$ cat src/rtl/rps_pkg.sv
// Shared types and ASCII event codes for the stone/paper/scissors match engine.
package rps_pkg;

    typedef enum logic [1:0] {
        COLLECT = 2'd0,
        RESOLVE = 2'd1,
        DONE    = 2'd2
    } state_t;

    typedef enum logic [1:0] {
        TIE = 2'd0,
        P1  = 2'd1,
        P2  = 2'd2
    } round_t;

    localparam logic [7:0] EV_NONE       = 8'h00;
    localparam logic [7:0] EV_TIE        = 8'h30;
    localparam logic [7:0] EV_P1_ROUND   = 8'h31;
    localparam logic [7:0] EV_P2_ROUND   = 8'h32;
    localparam logic [7:0] EV_INVALID    = 8'h3F;
    localparam logic [7:0] EV_P1_MATCH   = 8'h41;
    localparam logic [7:0] EV_P2_MATCH   = 8'h42;
    localparam logic [7:0] EV_P1_FORFEIT = 8'h61;
    localparam logic [7:0] EV_P2_FORFEIT = 8'h62;

endpackage

$ cat src/rtl/rps_round_judge.sv
// Combinational round judge: move m beats n iff (m - n) mod NUM_MOVES is odd.
// Both moves are assumed already validated (< NUM_MOVES).
module rps_round_judge
    import rps_pkg::*;
#(
    parameter int NUM_MOVES = 3
) (
    input  logic [2:0] p1_move,
    input  logic [2:0] p2_move,
    output round_t     result
);

    localparam logic [3:0] MOVES = 4'(NUM_MOVES);

    logic [3:0] raw_diff;
    logic [3:0] diff;

    // NOTE: every always_comb output gets a default first so no path can infer a latch.
    always_comb begin
        raw_diff = {1'b0, p1_move} + MOVES - {1'b0, p2_move};
        diff     = raw_diff;
        if (raw_diff >= MOVES) begin
            diff = raw_diff - MOVES;
        end
        result = TIE;
        if (p1_move != p2_move) begin
            result = diff[0] ? P1 : P2;
        end
    end

endmodule

$ cat src/rtl/tt_um_rps_match_engine.sv
// Best-of-N stone/paper/scissors match engine (Tiny Tapeout tile).
// Define RPS_TIMEOUT_EN to enable the one-sided-lock forfeit timer.
module tt_um_rps_match_engine
    import rps_pkg::*;
#(
    parameter int NUM_MOVES      = 3,
    parameter int ROUNDS_TO_WIN  = 3,
    parameter int TIMEOUT_CYCLES = 1000
) (
    input  logic       clk,
    input  logic       rst_n,
    input  logic       ena,
    input  logic [7:0] ui_in,
    output logic [7:0] uo_out,
    input  logic [7:0] uio_in,
    output logic [7:0] uio_out,
    output logic [7:0] uio_oe
);

    localparam logic [2:0] WIN_SCORE = 3'(ROUNDS_TO_WIN);
    localparam logic [2:0] MOVES     = 3'(NUM_MOVES);

    state_t     state, state_next;
    logic [2:0] p1_score, p1_score_next, p2_score, p2_score_next;
    logic       p1_locked, p1_locked_next, p2_locked, p2_locked_next;
    logic [2:0] p1_move, p1_move_next, p2_move, p2_move_next;
    logic       p1_hist, p2_hist;
    logic [7:0] event_code, event_code_next;
    logic       match_over, match_over_next;

    logic       p1_event, p2_event, new_match;
    logic       award, award_forfeit;
    round_t     award_who, judged;

`ifdef RPS_TIMEOUT_EN
    localparam int TIMER_W = $clog2(TIMEOUT_CYCLES + 1);
    localparam logic [TIMER_W-1:0] TIMER_LAST = TIMER_W'(TIMEOUT_CYCLES - 1);
    logic [TIMER_W-1:0] timer, timer_next;
    logic               unused_bits;
    assign unused_bits = &{1'b0, uio_in[7:1]};
`else
    logic unused_bits;
    assign unused_bits = &{1'b0, uio_in[7:1], (TIMEOUT_CYCLES != 0)};
`endif

    assign p1_event  = ui_in[6] & ~p1_hist;
    assign p2_event  = ui_in[7] & ~p2_hist;
    assign new_match = uio_in[0];

    rps_round_judge #(.NUM_MOVES(NUM_MOVES)) u_judge (
        .p1_move (p1_move),
        .p2_move (p2_move),
        .result  (judged)
    );

    always_comb begin
        state_next      = state;
        p1_score_next   = p1_score;
        p2_score_next   = p2_score;
        p1_locked_next  = p1_locked;
        p2_locked_next  = p2_locked;
        p1_move_next    = p1_move;
        p2_move_next    = p2_move;
        event_code_next = event_code;
        match_over_next = match_over;
        award           = 1'b0;
        award_forfeit   = 1'b0;
        award_who       = TIE;
`ifdef RPS_TIMEOUT_EN
        timer_next      = '0;
`endif

        if (new_match) begin
            state_next      = COLLECT;
            p1_score_next   = '0;
            p2_score_next   = '0;
            p1_locked_next  = 1'b0;
            p2_locked_next  = 1'b0;
            event_code_next = EV_NONE;
            match_over_next = 1'b0;
        end else begin
            unique case (state)
                COLLECT: begin
                    if ((p1_event && !p1_locked && ui_in[2:0] >= MOVES) ||
                        (p2_event && !p2_locked && ui_in[5:3] >= MOVES)) begin
                        event_code_next = EV_INVALID;
                    end
                    if (p1_event && !p1_locked && ui_in[2:0] < MOVES) begin
                        p1_locked_next = 1'b1;
                        p1_move_next   = ui_in[2:0];
                    end
                    if (p2_event && !p2_locked && ui_in[5:3] < MOVES) begin
                        p2_locked_next = 1'b1;
                        p2_move_next   = ui_in[5:3];
                    end
                    if (p1_locked_next && p2_locked_next) begin
                        state_next = RESOLVE;
                    end
`ifdef RPS_TIMEOUT_EN
                    // One player waiting alone: count towards the forfeit.
                    else if (p1_locked ^ p2_locked) begin
                        if (timer == TIMER_LAST) begin
                            award         = 1'b1;
                            award_forfeit = 1'b1;
                            award_who     = p1_locked ? P1 : P2;
                        end else begin
                            timer_next = timer + 1'b1;
                        end
                    end
`endif
                end
                RESOLVE: begin
                    award     = 1'b1;
                    award_who = judged;
                end
                DONE: begin
                end
                default: state_next = COLLECT;
            endcase

            if (award) begin
                p1_locked_next = 1'b0;
                p2_locked_next = 1'b0;
                state_next     = COLLECT;
                unique case (award_who)
                    P1: begin
                        p1_score_next   = p1_score + 3'd1;
                        event_code_next = award_forfeit ? EV_P1_FORFEIT : EV_P1_ROUND;
                        if (p1_score_next == WIN_SCORE) begin
                            event_code_next = EV_P1_MATCH;
                            match_over_next = 1'b1;
                            state_next      = DONE;
                        end
                    end
                    P2: begin
                        p2_score_next   = p2_score + 3'd1;
                        event_code_next = award_forfeit ? EV_P2_FORFEIT : EV_P2_ROUND;
                        if (p2_score_next == WIN_SCORE) begin
                            event_code_next = EV_P2_MATCH;
                            match_over_next = 1'b1;
                            state_next      = DONE;
                        end
                    end
                    default: event_code_next = EV_TIE;
                endcase
            end
        end
    end

    // NOTE: sequential state uses non-blocking assignments so every register samples pre-edge values.
    always_ff @(posedge clk or negedge rst_n) begin
        if (!rst_n) begin
            state      <= COLLECT;
            p1_score   <= '0;
            p2_score   <= '0;
            p1_locked  <= 1'b0;
            p2_locked  <= 1'b0;
            p1_move    <= '0;
            p2_move    <= '0;
            p1_hist    <= 1'b0;
            p2_hist    <= 1'b0;
            event_code <= EV_NONE;
            match_over <= 1'b0;
`ifdef RPS_TIMEOUT_EN
            timer      <= '0;
`endif
        end else if (ena) begin
            state      <= state_next;
            p1_score   <= p1_score_next;
            p2_score   <= p2_score_next;
            p1_locked  <= p1_locked_next;
            p2_locked  <= p2_locked_next;
            p1_move    <= p1_move_next;
            p2_move    <= p2_move_next;
            p1_hist    <= ui_in[6];
            p2_hist    <= ui_in[7];
            event_code <= event_code_next;
            match_over <= match_over_next;
`ifdef RPS_TIMEOUT_EN
            timer      <= timer_next;
`endif
        end
    end

    assign uo_out  = event_code;
    assign uio_out = {match_over, p2_score, p1_score, 1'b0};
    assign uio_oe  = 8'hFE;

endmodule

$ cat config.mk
export PLATFORM = ihp-sg13g2
export DESIGN_NAME = tt_um_rps_match_engine
export DESIGN_NICKNAME = d
export VERILOG_FILES = /design/src/rtl/rps_pkg.sv /design/src/rtl/rps_round_judge.sv /design/src/rtl/tt_um_rps_match_engine.sv
export SDC_FILE = /design/constraint.sdc
export NUM_CORES = 1
export LEC_CHECK = 0
export ABC_AREA = 1
export BUFFER_PORTS_ARGS = -buffer_cell sg13g2_buf_2
export CAP_MARGIN = 20
export CORE_MARGIN = 20
export CORE_UTILIZATION = 30
export DETAILED_ROUTE_END_ITERATION = 16
export GPL_TIMING_DRIVEN = 1
export SLEW_MARGIN = 20
export SYNTH_ARGS = -nofsm -noshare
export SYNTH_HDL_FRONTEND = slang
export SYNTH_SLANG_ARGS = --single-unit
$ cat constraint.sdc
create_clock -name clk -period 1.2 [get_ports clk]
set_input_delay 0.12 -clock clk [delete_from_list [all_inputs] [get_ports clk]]
set_output_delay 0.12 -clock clk [all_outputs]
set_load 0.01 [all_outputs]
==> results of run 1 <==
==> metrics by stage <==
stage / setup TNS [ns] / power (W) / instance area, µm² / std cells / hold WS [ns]
after floorplan: 0 / 0.001542 / 2495 / 178 / 0.2170
after global routing: -0.0008047 / 0.002081 / 2738 / 202 / 0.09908
after detailed placement: 0 / 0.001662 / 2640 / 194 / 0.2723
after CTS: 0 / 0.001972 / 2713 / 199 / 0.1096
after global placement: 0 / 0.001652 / 2640 / 194 / 0.2695
final: 0 / 0.001982 / 2738 / 202 / 0.1106
==> kinds of logic after synthesis <==
kind of cell	count (synthesis)	share of synthesized area
simple gates	68	0.2405
buf+inv	40	0.1095
other cells	2	0.005957
flops	24	0.4825
mux	3	0.02234
xor+xnor	3	0.01787
compound gates	30	0.1214
==> placed cells by master (no fill, tap or decap), types with 6 or more instances in the layout <==
master / Yosys / final
buf_1: 13 / 8
tiehi: 1 / 7
nor2_2: 6 / 6
nand3_1: 7 / 7
dfrbpq_1: 24 / 22
nor3_1: 6 / 6
o21ai_1: 13 / 13
nand2_1: 24 / 24
inv_1: 24 / 24
nor2_1: 13 / 13
buf_2: 0 / 25
a21oi_1: 11 / 11
==> report_power, final <==
| group | total, W | switching [W] | internal, W |
|---|---|---|---|
| clock | 0.000310 | 0.000156 | 0.000153 |
| sequential | 0.00128 | 0.0000593 | 0.00122 |
| combinational | 0.000389 | 0.000218 | 0.000171 |
==> routing by layer <==
metal	track usage	up-vias	wire, µm	share of wire
Metal5	0	-	0	0
Metal4	0	0	14	0.0034
Metal3	0.05087	5	1655	0.40
Metal2	0.09468	418	2500	0.60
Metal1	-	604	-	-
==> cells in the mapped netlist, drive strengths merged <==
cell type and instances:
inv 26, a21o 5, nand2b 1, nand3 7, buf 14, xnor2 2
xor2 1, mux2 3, nor3 6, nand3b 1, nor2 19, nor2b 1
nand2 29, nand4 4, a21oi 12, o21ai 13, tiehi 1, tielo 1
dfrbpq 24
==> critical path: stages, from the launching register on <==
cell and delay [ns]:
dfrbpq_1 0.22, xor2_1 0.14, buf_1 0.09, nand2_1 0.05
nand3_1 0.05, nand2_2 0.08, nor2_2 0.09, nand2_1 0.07
nand2_2 0.06, nand2_1 0.08, nand2_1 0.04
==> registers in the layout (all words and copies together), names as in the netlist <==
register / count
p1_locked: 1
p2_locked: 1
match_over: 1
p1_score: 3
state: 2
p1_hist: 1
p2_score: 3
p2_hist: 1
p2_move: 3
p1_move: 3
uo_out: 5
==> timing repair <==
item,in CTS,in global routing
hold buffers,0,0
setup endpoints to repair,0,7
resized for setup,0,2
setup buffers,0,3
==> final cells by class <==
| cell class | count | area, µm² | area share |
|---|---|---|---|
| clock buffers | 5 | 72.58 | 0.02651 |
| inverters | 26 | 148.8 | 0.05434 |
| multi-input cells | 104 | 979.8 | 0.3579 |
| flip-flops and latches | 24 | 1179 | 0.4307 |
| tie cells | 10 | 72.58 | 0.02651 |
| repair buffers | 33 | 284.9 | 0.1040 |
==> final timing paths <==
| check | slack [ns] | from | cells after the start | endpoint |
|---|---|---|---|---|
| worst max-delay path | 0.12 | p1_move[0] | 10 | state[1] |
| worst min-delay path | 0.11 | ui_in[7] | 3 | p2_hist |
| worst max register to register | 0.12 | p1_move[0] | 10 | state[1] |
| worst min register to register | 0.28 | p1_move[2] | 2 | p1_move[2] |
| max in group asynchronous | 0.76 | rst_n | 2 | state[1] |
| min in group asynchronous | 0.15 | rst_n | 1 | p1_score[2] |
==> results.yml, run 1 <==
status:
  outcome: "finished clean"
hold_path:
  worstHoldPathType: "in2reg"
clock_tree:
  clock_tree_from_tritoncts: "built"
  cts-root-buf: "buf_4"
  tritoncts_num_sinks: 24
  clkLatencyLatePin_ns: 0.19
  ctsHtreeMaxLevel: 2
  cts_buffer_depth: 2
  clock_slew_seen_by_the_registers_of_the_worst_setup_and_hold_paths_ns: 0.04
  cts_buffers: 5
synth:
  synth_area_um2: 2437
  number_of_different_library_cells_in_the_post_synthesis_netlist: 25
  ys_seq_elements: 24
  syn_area_per_cell_um2: 14.33
  synth_area_leader_cell: "dfrbpq_1"
  yosysWarningCount: 1
  post_synth_main_area_contributors: "dfrbpq_1 48%, nand2_1 7.1%, inv_1 5.4%"
  synthDominantCellAreaShare: 0.4825
  synth_sequential_area_ratio: 0.4825
  synth_cells: 170
placed_design:
  place_congestion: 0.4846
  dp_worst_setup_slack_ns: 0.1173
  port_bufs: 25
  dpl.hpwl_um: 3418
detailed_routing:
  ant_nets: 0
  drt_iter0_markers: 30
  num_vias: 1027
  drt-total-wl_um: 4169
  drc: 0
  firstDrtPassIters: 4
  routed_via_density: 5.084
  routed_wire_length_per_instance_um: 20.64
global_route:
  gr-total-overflow: 0
  number_of_antenna_violations_at_the_first_check_in_global_routing: 0
  grt_start_max_net_pins: 9
  vias_in_the_first_global_route: 1047
  grt_usage: 0.03491
  global_route_wire_length_before_repair_um: 6559
sta:
  timing_hold_violations_final: 0
  achievable-frequency_mhz: 922.5
  finalSetupViolCount: 0
  grt_setup_unrepaired: "true"
  worstMarginPinSlew_ns: 0.2213
  setup_ws_ns: 0.1159
  fanout_violations: 0
  timing.final.crit_share: 0.9034
  final_critical_path_time_including_i_o_delays_and_setup_ns: 1.084
  clock_skew_ns: 0.003625
  slew_violations: 0
  slew_headroom: 0.9117
final_layout:
  synthToLayoutAreaGrowth_pct: 12.36
  antenna_cells_inserted: 0
  drive_above_1_share: 0.2327
  filler_cell_count: 535
  layout.nets: 223
  final_core_util: 0.3508
critical_path:
  critPathArrivalTime_ns: 1.16
  critical_path.startpoint_type: "register"
  wp_data_required_ns: 1.27
  setup.worst_path.end_class: "register"
  critical_path.max_fanout: 4
  crit_type: "reg2reg"
floorplan:
  row_count: 23
  initial_core_util: 0.3123
  area_enclosed_by_the_die_boundary_um2: 16930
  core_area_um2: 7804
  die_h_um: 130.1
  io_pins: 43
  die_w_um: 130.1
  tap_cells: 0
power:
  cellPowerDensity_nw_per_um2: 724.1
  vdd_ir_drop_max_uv: 3808
  leakagePower_nw: 321.1
flow_run:
  cap_viol_max_count: 0
Note: power is estimated with default switching activity, not from simulation.
==> inputs of run 2 (changes only) <==
--- a/config.mk
+++ b/config.mk
@@ -13,4 +13,5 @@
 export DETAILED_ROUTE_END_ITERATION = 16
 export GPL_TIMING_DRIVEN = 1
+export PLACE_DENSITY = 0.51
 export SLEW_MARGIN = 20
 export SYNTH_ARGS = -nofsm -noshare
==> constraint.sdc (replaced) <==
create_clock -name clk -period 1.2 [get_ports clk]
set_input_delay 0.12 -clock clk [delete_from_list [all_inputs] [get_ports clk]]
set_output_delay 0.12 -clock clk [all_outputs]
set_load 0.05 [all_outputs]
==> results.yml, run 2 (same netlist as run 1, synthesis figures left out) <==
sta:
  finalSetupViolCount: 0
  fanout_violations: 0
  final_critical_path_time_including_i_o_delays_and_setup_ns: 1.077
  timing_hold_violations_final: 0
  slew_headroom: 0.9212
  grt_setup_unrepaired: "true"
  achievable-frequency_mhz: 928.6
  fin_tns_setup_ns: 0
  clock_skew_ns: 0.001405
  slew_violations: 0
  timing.final.crit_share: 0.8974
  worstMarginPinSlew_ns: 0.1977
floorplan:
  area_enclosed_by_the_die_boundary_um2: 16930
  initial_core_util: 0.3123
  die_h_um: 130.1
  die_w_um: 130.1
  core_area_um2: 7804
  tap_cells: 0
  row_count: 23
  io_pins: 43
clock_tree:
  tritoncts_num_sinks: 24
  cts-root-buf: "buf_4"
  clkLatencyLatePin_ns: 0.19
  ctsHtreeMaxLevel: 2
  clock_slew_seen_by_the_registers_of_the_worst_setup_and_hold_paths_ns: 0.04
  clock_tree_from_tritoncts: "built"
  cts_buffers: 5
  cts.hold.buffers_added: 0
  cts_buffer_depth: 2
critical_path:
  wp_data_required_ns: 1.28
  critical_path.startpoint_type: "register"
  critPathBufInv: 1
  timing.critical_path.mode_cell: "nand2_1"
  reg2reg_slack_ns: 0.12
  cpPeakStageDelay_ns: 0.21
  worstPathCellList: "xor2_1 -> buf_1 -> nand2_1 -> nand3_1 -> nand2_2 -> nor2_2 -> nand2_1 -> nand2_2 -> nand2_1 -> nand2_1"
  critical-path-slowest-cell: "dfrbpq_1"
  setup.worst_path.end_class: "register"
  critical_path.max_fanout: 4
  cpLargestDelayFamily: "simple AND/OR/NAND/NOR gates"
  crit_type: "reg2reg"
  critPathArrivalTime_ns: 1.16
final_layout:
  most-common-layout-cells: "25 x buf_2, 24 x inv_1, 23 x nand2_1"
  drive_above_1_share: 0.2388
  final_area_um2: 2734
  multi_input_comb_area_um2: 983.4
  filler_cell_count: 542
  max_reg_flops: 5
  antenna_cells_inserted: 0
  final_common_cell: "buf_2"
  layout.nets: 222
  synthToLayoutAreaGrowth_pct: 12.21
  layout.area.seq_um2: 1179
global_route:
  number_of_antenna_violations_at_the_first_check_in_global_routing: 0
  grt_start_max_net_pins: 9
  vias_in_the_first_global_route: 1122
  grt_usage: 0.03622
  grt.metal2_usage: 0.09164
  gr-total-overflow: 0
  fraction_of_metal3_tracks_used_by_global_routing: 0.05764
  global_route_wire_length_before_repair_um: 6868
  global_route.usage.metal4: 0
  grt-busiest-layer: "Metal2"
detailed_routing:
  firstDrtPassIters: 4
  routed_via_density: 5.134
  ant_nets: 0
  routed_wire_length_per_instance_um: 20.92
  metal2Wirelength_um: 2375
  routed-wl-metal3_um: 1809
  drt_iter0_markers: 38
  drc: 0
  drt-total-wl_um: 4204
  detailroute.wirelength.metal4_um: 18
  num_vias: 1032
placed_design:
  place_congestion: 0.4890
  dpl.hpwl_um: 3498
  port_bufs: 25
  cell_area_after_placement_um2: 2640
power:
  share_comb_of_total_power: 0.237
  p_int_w: 0.001545
  cellPowerDensity_nw_per_um2: 767.8
  sequential_power_share: 0.611
  clock_network_fraction_of_total_power: 0.152
  switching_share: 0.2642
  vdd_ir_drop_max_uv: 6210
  power.net_switching_w: 0.0005546
  leakagePower_nw: 322.3
flow_run:
  cap_viol_max_count: 0
status:
  outcome: "finished clean"
hold_path:
  worstHoldPathType: "in2reg"
-- run 2: worst paths after layout --
| path | from | to | cells past startpoint |
|---|---|---|---|
| min in group asynchronous | rst_n | uo_out[5] | 2 |
| worst max-delay path | p2_move[0] | uo_out[6] | 10 |
| worst max register to register | p2_move[0] | uo_out[6] | 10 |
| worst min-delay path | ui_in[6] | p1_hist | 3 |
| worst min register to register | p1_move[2] | p1_move[2] | 2 |
| max in group asynchronous | rst_n | p1_score[2] | 2 |
-- run 2: metrics by stage --
stage	util	total power [W]	setup slack (ns)	hold WS, ns	instances
global route	0.3504	0.002202	-0.01557	0.1214	201
finish	0.3504	0.002099	0.1231	0.1080	201
global placement	0.3383	0.001774	0.1164	0.2721	194
detailed placement	0.3383	0.001780	0.09001	0.2726	194
floorplan	-	0.001656	0.2592	0.2170	178
CTS	0.3476	0.002096	0.08484	0.1061	199
-- run 2: worst min-delay path, stage by stage --
cell and delay [ns]:
buf_2 0.06, inv_1 0.04, a21oi_1 0.05
-- run 2: metal layers --
layer,share of wire,vias up
Metal2,0.56,423
Metal5,0,-
Metal1,-,603
Metal4,0.0043,0
Metal3,0.43,6
-- run 2: final cells by class --
| type | instances | area share |
|---|---|---|
| Sequential cell | 24 | 0.4313 |
| Tie cell | 10 | 0.02654 |
| Timing Repair Buffer | 32 | 0.1015 |
| Multi-Input combinational cell | 104 | 0.3597 |
| Clock buffer | 5 | 0.02654 |
| Inverter | 26 | 0.05441 |
-- run 2: power groups by stage --
stage | clock network (W) | logic, W | registers [W]
6_report | 0.000320 | 0.000497 | 0.00128
5_1_grt | 0.000356 | 0.000554 | 0.00129
4_1_cts | 0.000329 | 0.000488 | 0.00128
3_5_place_dp | 0 | 0.000486 | 0.00129
3_3_place_gp | 0 | 0.000481 | 0.00129
2_1_floorplan | 0 | 0.000291 | 0.00136
-- run 2: timing repair --
item	CTS	global route
setup buffers	0	2
endpoints found under the setup margin	0	6
gates resized for setup	0	3
==> inputs of run 3 (changes only) <==
- PLACE_DENSITY: 0.51 -> 0.53
- clock period: 1.2 -> 0.9 ns (I/O delays scaled with it)
==> results.yml, run 3 (same netlist as run 1, synthesis figures left out) <==
detailed_routing:
  ant_nets: 0
  drt_iter0_markers: 27
  num_vias: 1198
  drc: 0
  firstDrtPassIters: 4
  routed_via_density: 4.971
  drt-total-wl_um: 4806
  routed_wire_length_per_instance_um: 19.94
hold_path:
  worst_hold_path.endpoint: "p2_hist"
  min_from: "ui_in[7]"
  holdPathStages: 3
  worstHoldPathType: "in2reg"
placed_design:
  dpl.hpwl_um: 3780
  place_congestion: 0.4915
  port_bufs: 25
  dp_worst_setup_slack_ns: -0.2006
critical_path:
  worstReg2RegStart: "p2_move[0]"
  setup.worst_path.end_class: "register"
  reg2reg_slack_ns: -0.17
  regToRegEndpoint: "p2_score[2]"
  worstSetupStartpoint: "p2_move[0]"
  cpPeakStageDelay_ns: 0.21
  wp_data_required_ns: 0.96
  critical_path.max_fanout: 6
  crit_type: "reg2reg"
  r2r.worst_path.cells: 7
  critical-path-slowest-cell: "dfrbpq_2"
  critPathBufInv: 0
  critical_path.startpoint_type: "register"
  critPathArrivalTime_ns: 1.14
  crit_cells: 7
  cpLargestDelayFamily: "simple AND/OR/NAND/NOR gates"
  worstPathCellList: "xnor2_1 -> nand2_1 -> nand3_1 -> nand2_2 -> nor2_2 -> a21oi_2 -> o21ai_1"
global_route:
  vias_in_the_first_global_route: 1270
  grt_usage: 0.04113
  global_route_wire_length_before_repair_um: 7876
  number_of_antenna_violations_at_the_first_check_in_global_routing: 0
  grt_start_max_net_pins: 9
  gr-total-overflow: 0
clock_tree:
  clock_tree_from_tritoncts: "built"
  clkLatencyLatePin_ns: 0.20
  cts_buffers: 5
  tritoncts_num_sinks: 24
  cts.hold.buffers_added: 0
  ctsHtreeMaxLevel: 2
  cts_buffer_depth: 2
  clock_slew_seen_by_the_registers_of_the_worst_setup_and_hold_paths_ns: 0.05
  cts-root-buf: "buf_4"
power:
  report.power.total_w: 0.002960
  cellPowerDensity_nw_per_um2: 946.7
  leakagePower_nw: 299.6
  vdd_ir_drop_max_uv: 6296
sta:
  final_critical_path_time_including_i_o_delays_and_setup_ns: 1.070
  slew_violations: 0
  worstMarginPinSlew_ns: 0.1597
  timing.final.crit_share: 1.189
  clock_skew_ns: 0.006775
  finalSetupViolCount: 13
  setup_ws_ns: -0.1704
  slew_headroom: 0.9363
  grt_setup_unrepaired: "true"
  fanout_violations: 0
  hold_ws_ns: 0.09916
  fin_tns_setup_ns: -1.781
  timing_hold_violations_final: 0
  achievable-frequency_mhz: 934.2
final_layout:
  final_common_cell: "buf_1"
  most-common-layout-cells: "43 x buf_1, 28 x buf_2, 22 x inv_1"
  synthToLayoutAreaGrowth_pct: 28.29
  final_core_util: 0.4006
  drive_above_1_share: 0.3029
  filler_cell_count: 536
  max_reg_flops: 5
  antenna_cells_inserted: 0
  multi_input_comb_area_um2: 1051
  layout.area.seq_um2: 1188
  layout.nets: 259
floorplan:
  io_pins: 43
  initial_core_util: 0.3123
  area_enclosed_by_the_die_boundary_um2: 16930
  tap_cells: 0
  row_count: 23
  core_area_um2: 7804
  die_w_um: 130.1
  die_h_um: 130.1
status:
  failing_checks: "negative setup slack"
  outcome: "finished with violations"
flow_run:
  cap_viol_max_count: 0
## run 3: changes by cell type in the layout (fill, tap and decap cells not counted), moves of 3 or more
cell / delta
buf_1: +36
dfrbpq_1: -5
dfrbpq_2: +5
nand2_1: -5
nand2_2: +5
a21oi_1: -3
a21oi_2: +3
buf_2: +3
nor3_1: -3
nor3_2: +3
## run 3: worst reg2reg max path: stages (launching register included)
cell and delay (ns):
dfrbpq_2 0.21, xnor2_1 0.14, nand2_1 0.08, nand3_1 0.06, nand2_2 0.08, nor2_2 0.11, a21oi_2 0.12, o21ai_1 0.13
## run 3: how the worst max path moves through the flow
stage                     slack, ns           to
final                         -0.17  p2_score[2]
after CTS                     -0.17  p2_score[2]
after floorplan               -0.04  p1_score[0]
after global placement        -0.16    uo_out[3]
after detailed placement      -0.20  p2_score[2]
after global routing          -0.28  p1_score[0]
## run 3: per-layer routing
layer   routed length [µm]  track usage  vias to the layer above
Metal5                   0            0                        -
Metal4                  25            0                        0
Metal3                2091      0.06297                        4
Metal2                2689       0.1074                      514
Metal1                   -            -                      680
## run 3: repair_timing
item,CTS,global route
setup buffers,6,0
pin swaps,16,10
endpoints found under the setup margin,18,20
gates cloned,0,0
resized for setup,9,9
## run 3: power breakdown
part,switching (W),internal (W)
combinational,0.000486,0.000279
sequential,0.0000683,0.00164
clock,0.000245,0.000243
total,0.000799,0.00216
## run 3: cell type report
type                       count  share of cell area
clock buffer                   8             0.03018
inverter                      26             0.04875
multi-input combinational    104              0.3360
sequential                    24              0.3802
tie                           10             0.02322
timing repair buffer          69              0.1817
## run 3: stage by stage
stage	cells	cell area [µm²]
after floorplan	178	2513
after global placement	229	2932
after detailed placement	229	2932
after CTS	242	3106
after global routing	241	3126
final	241	3126
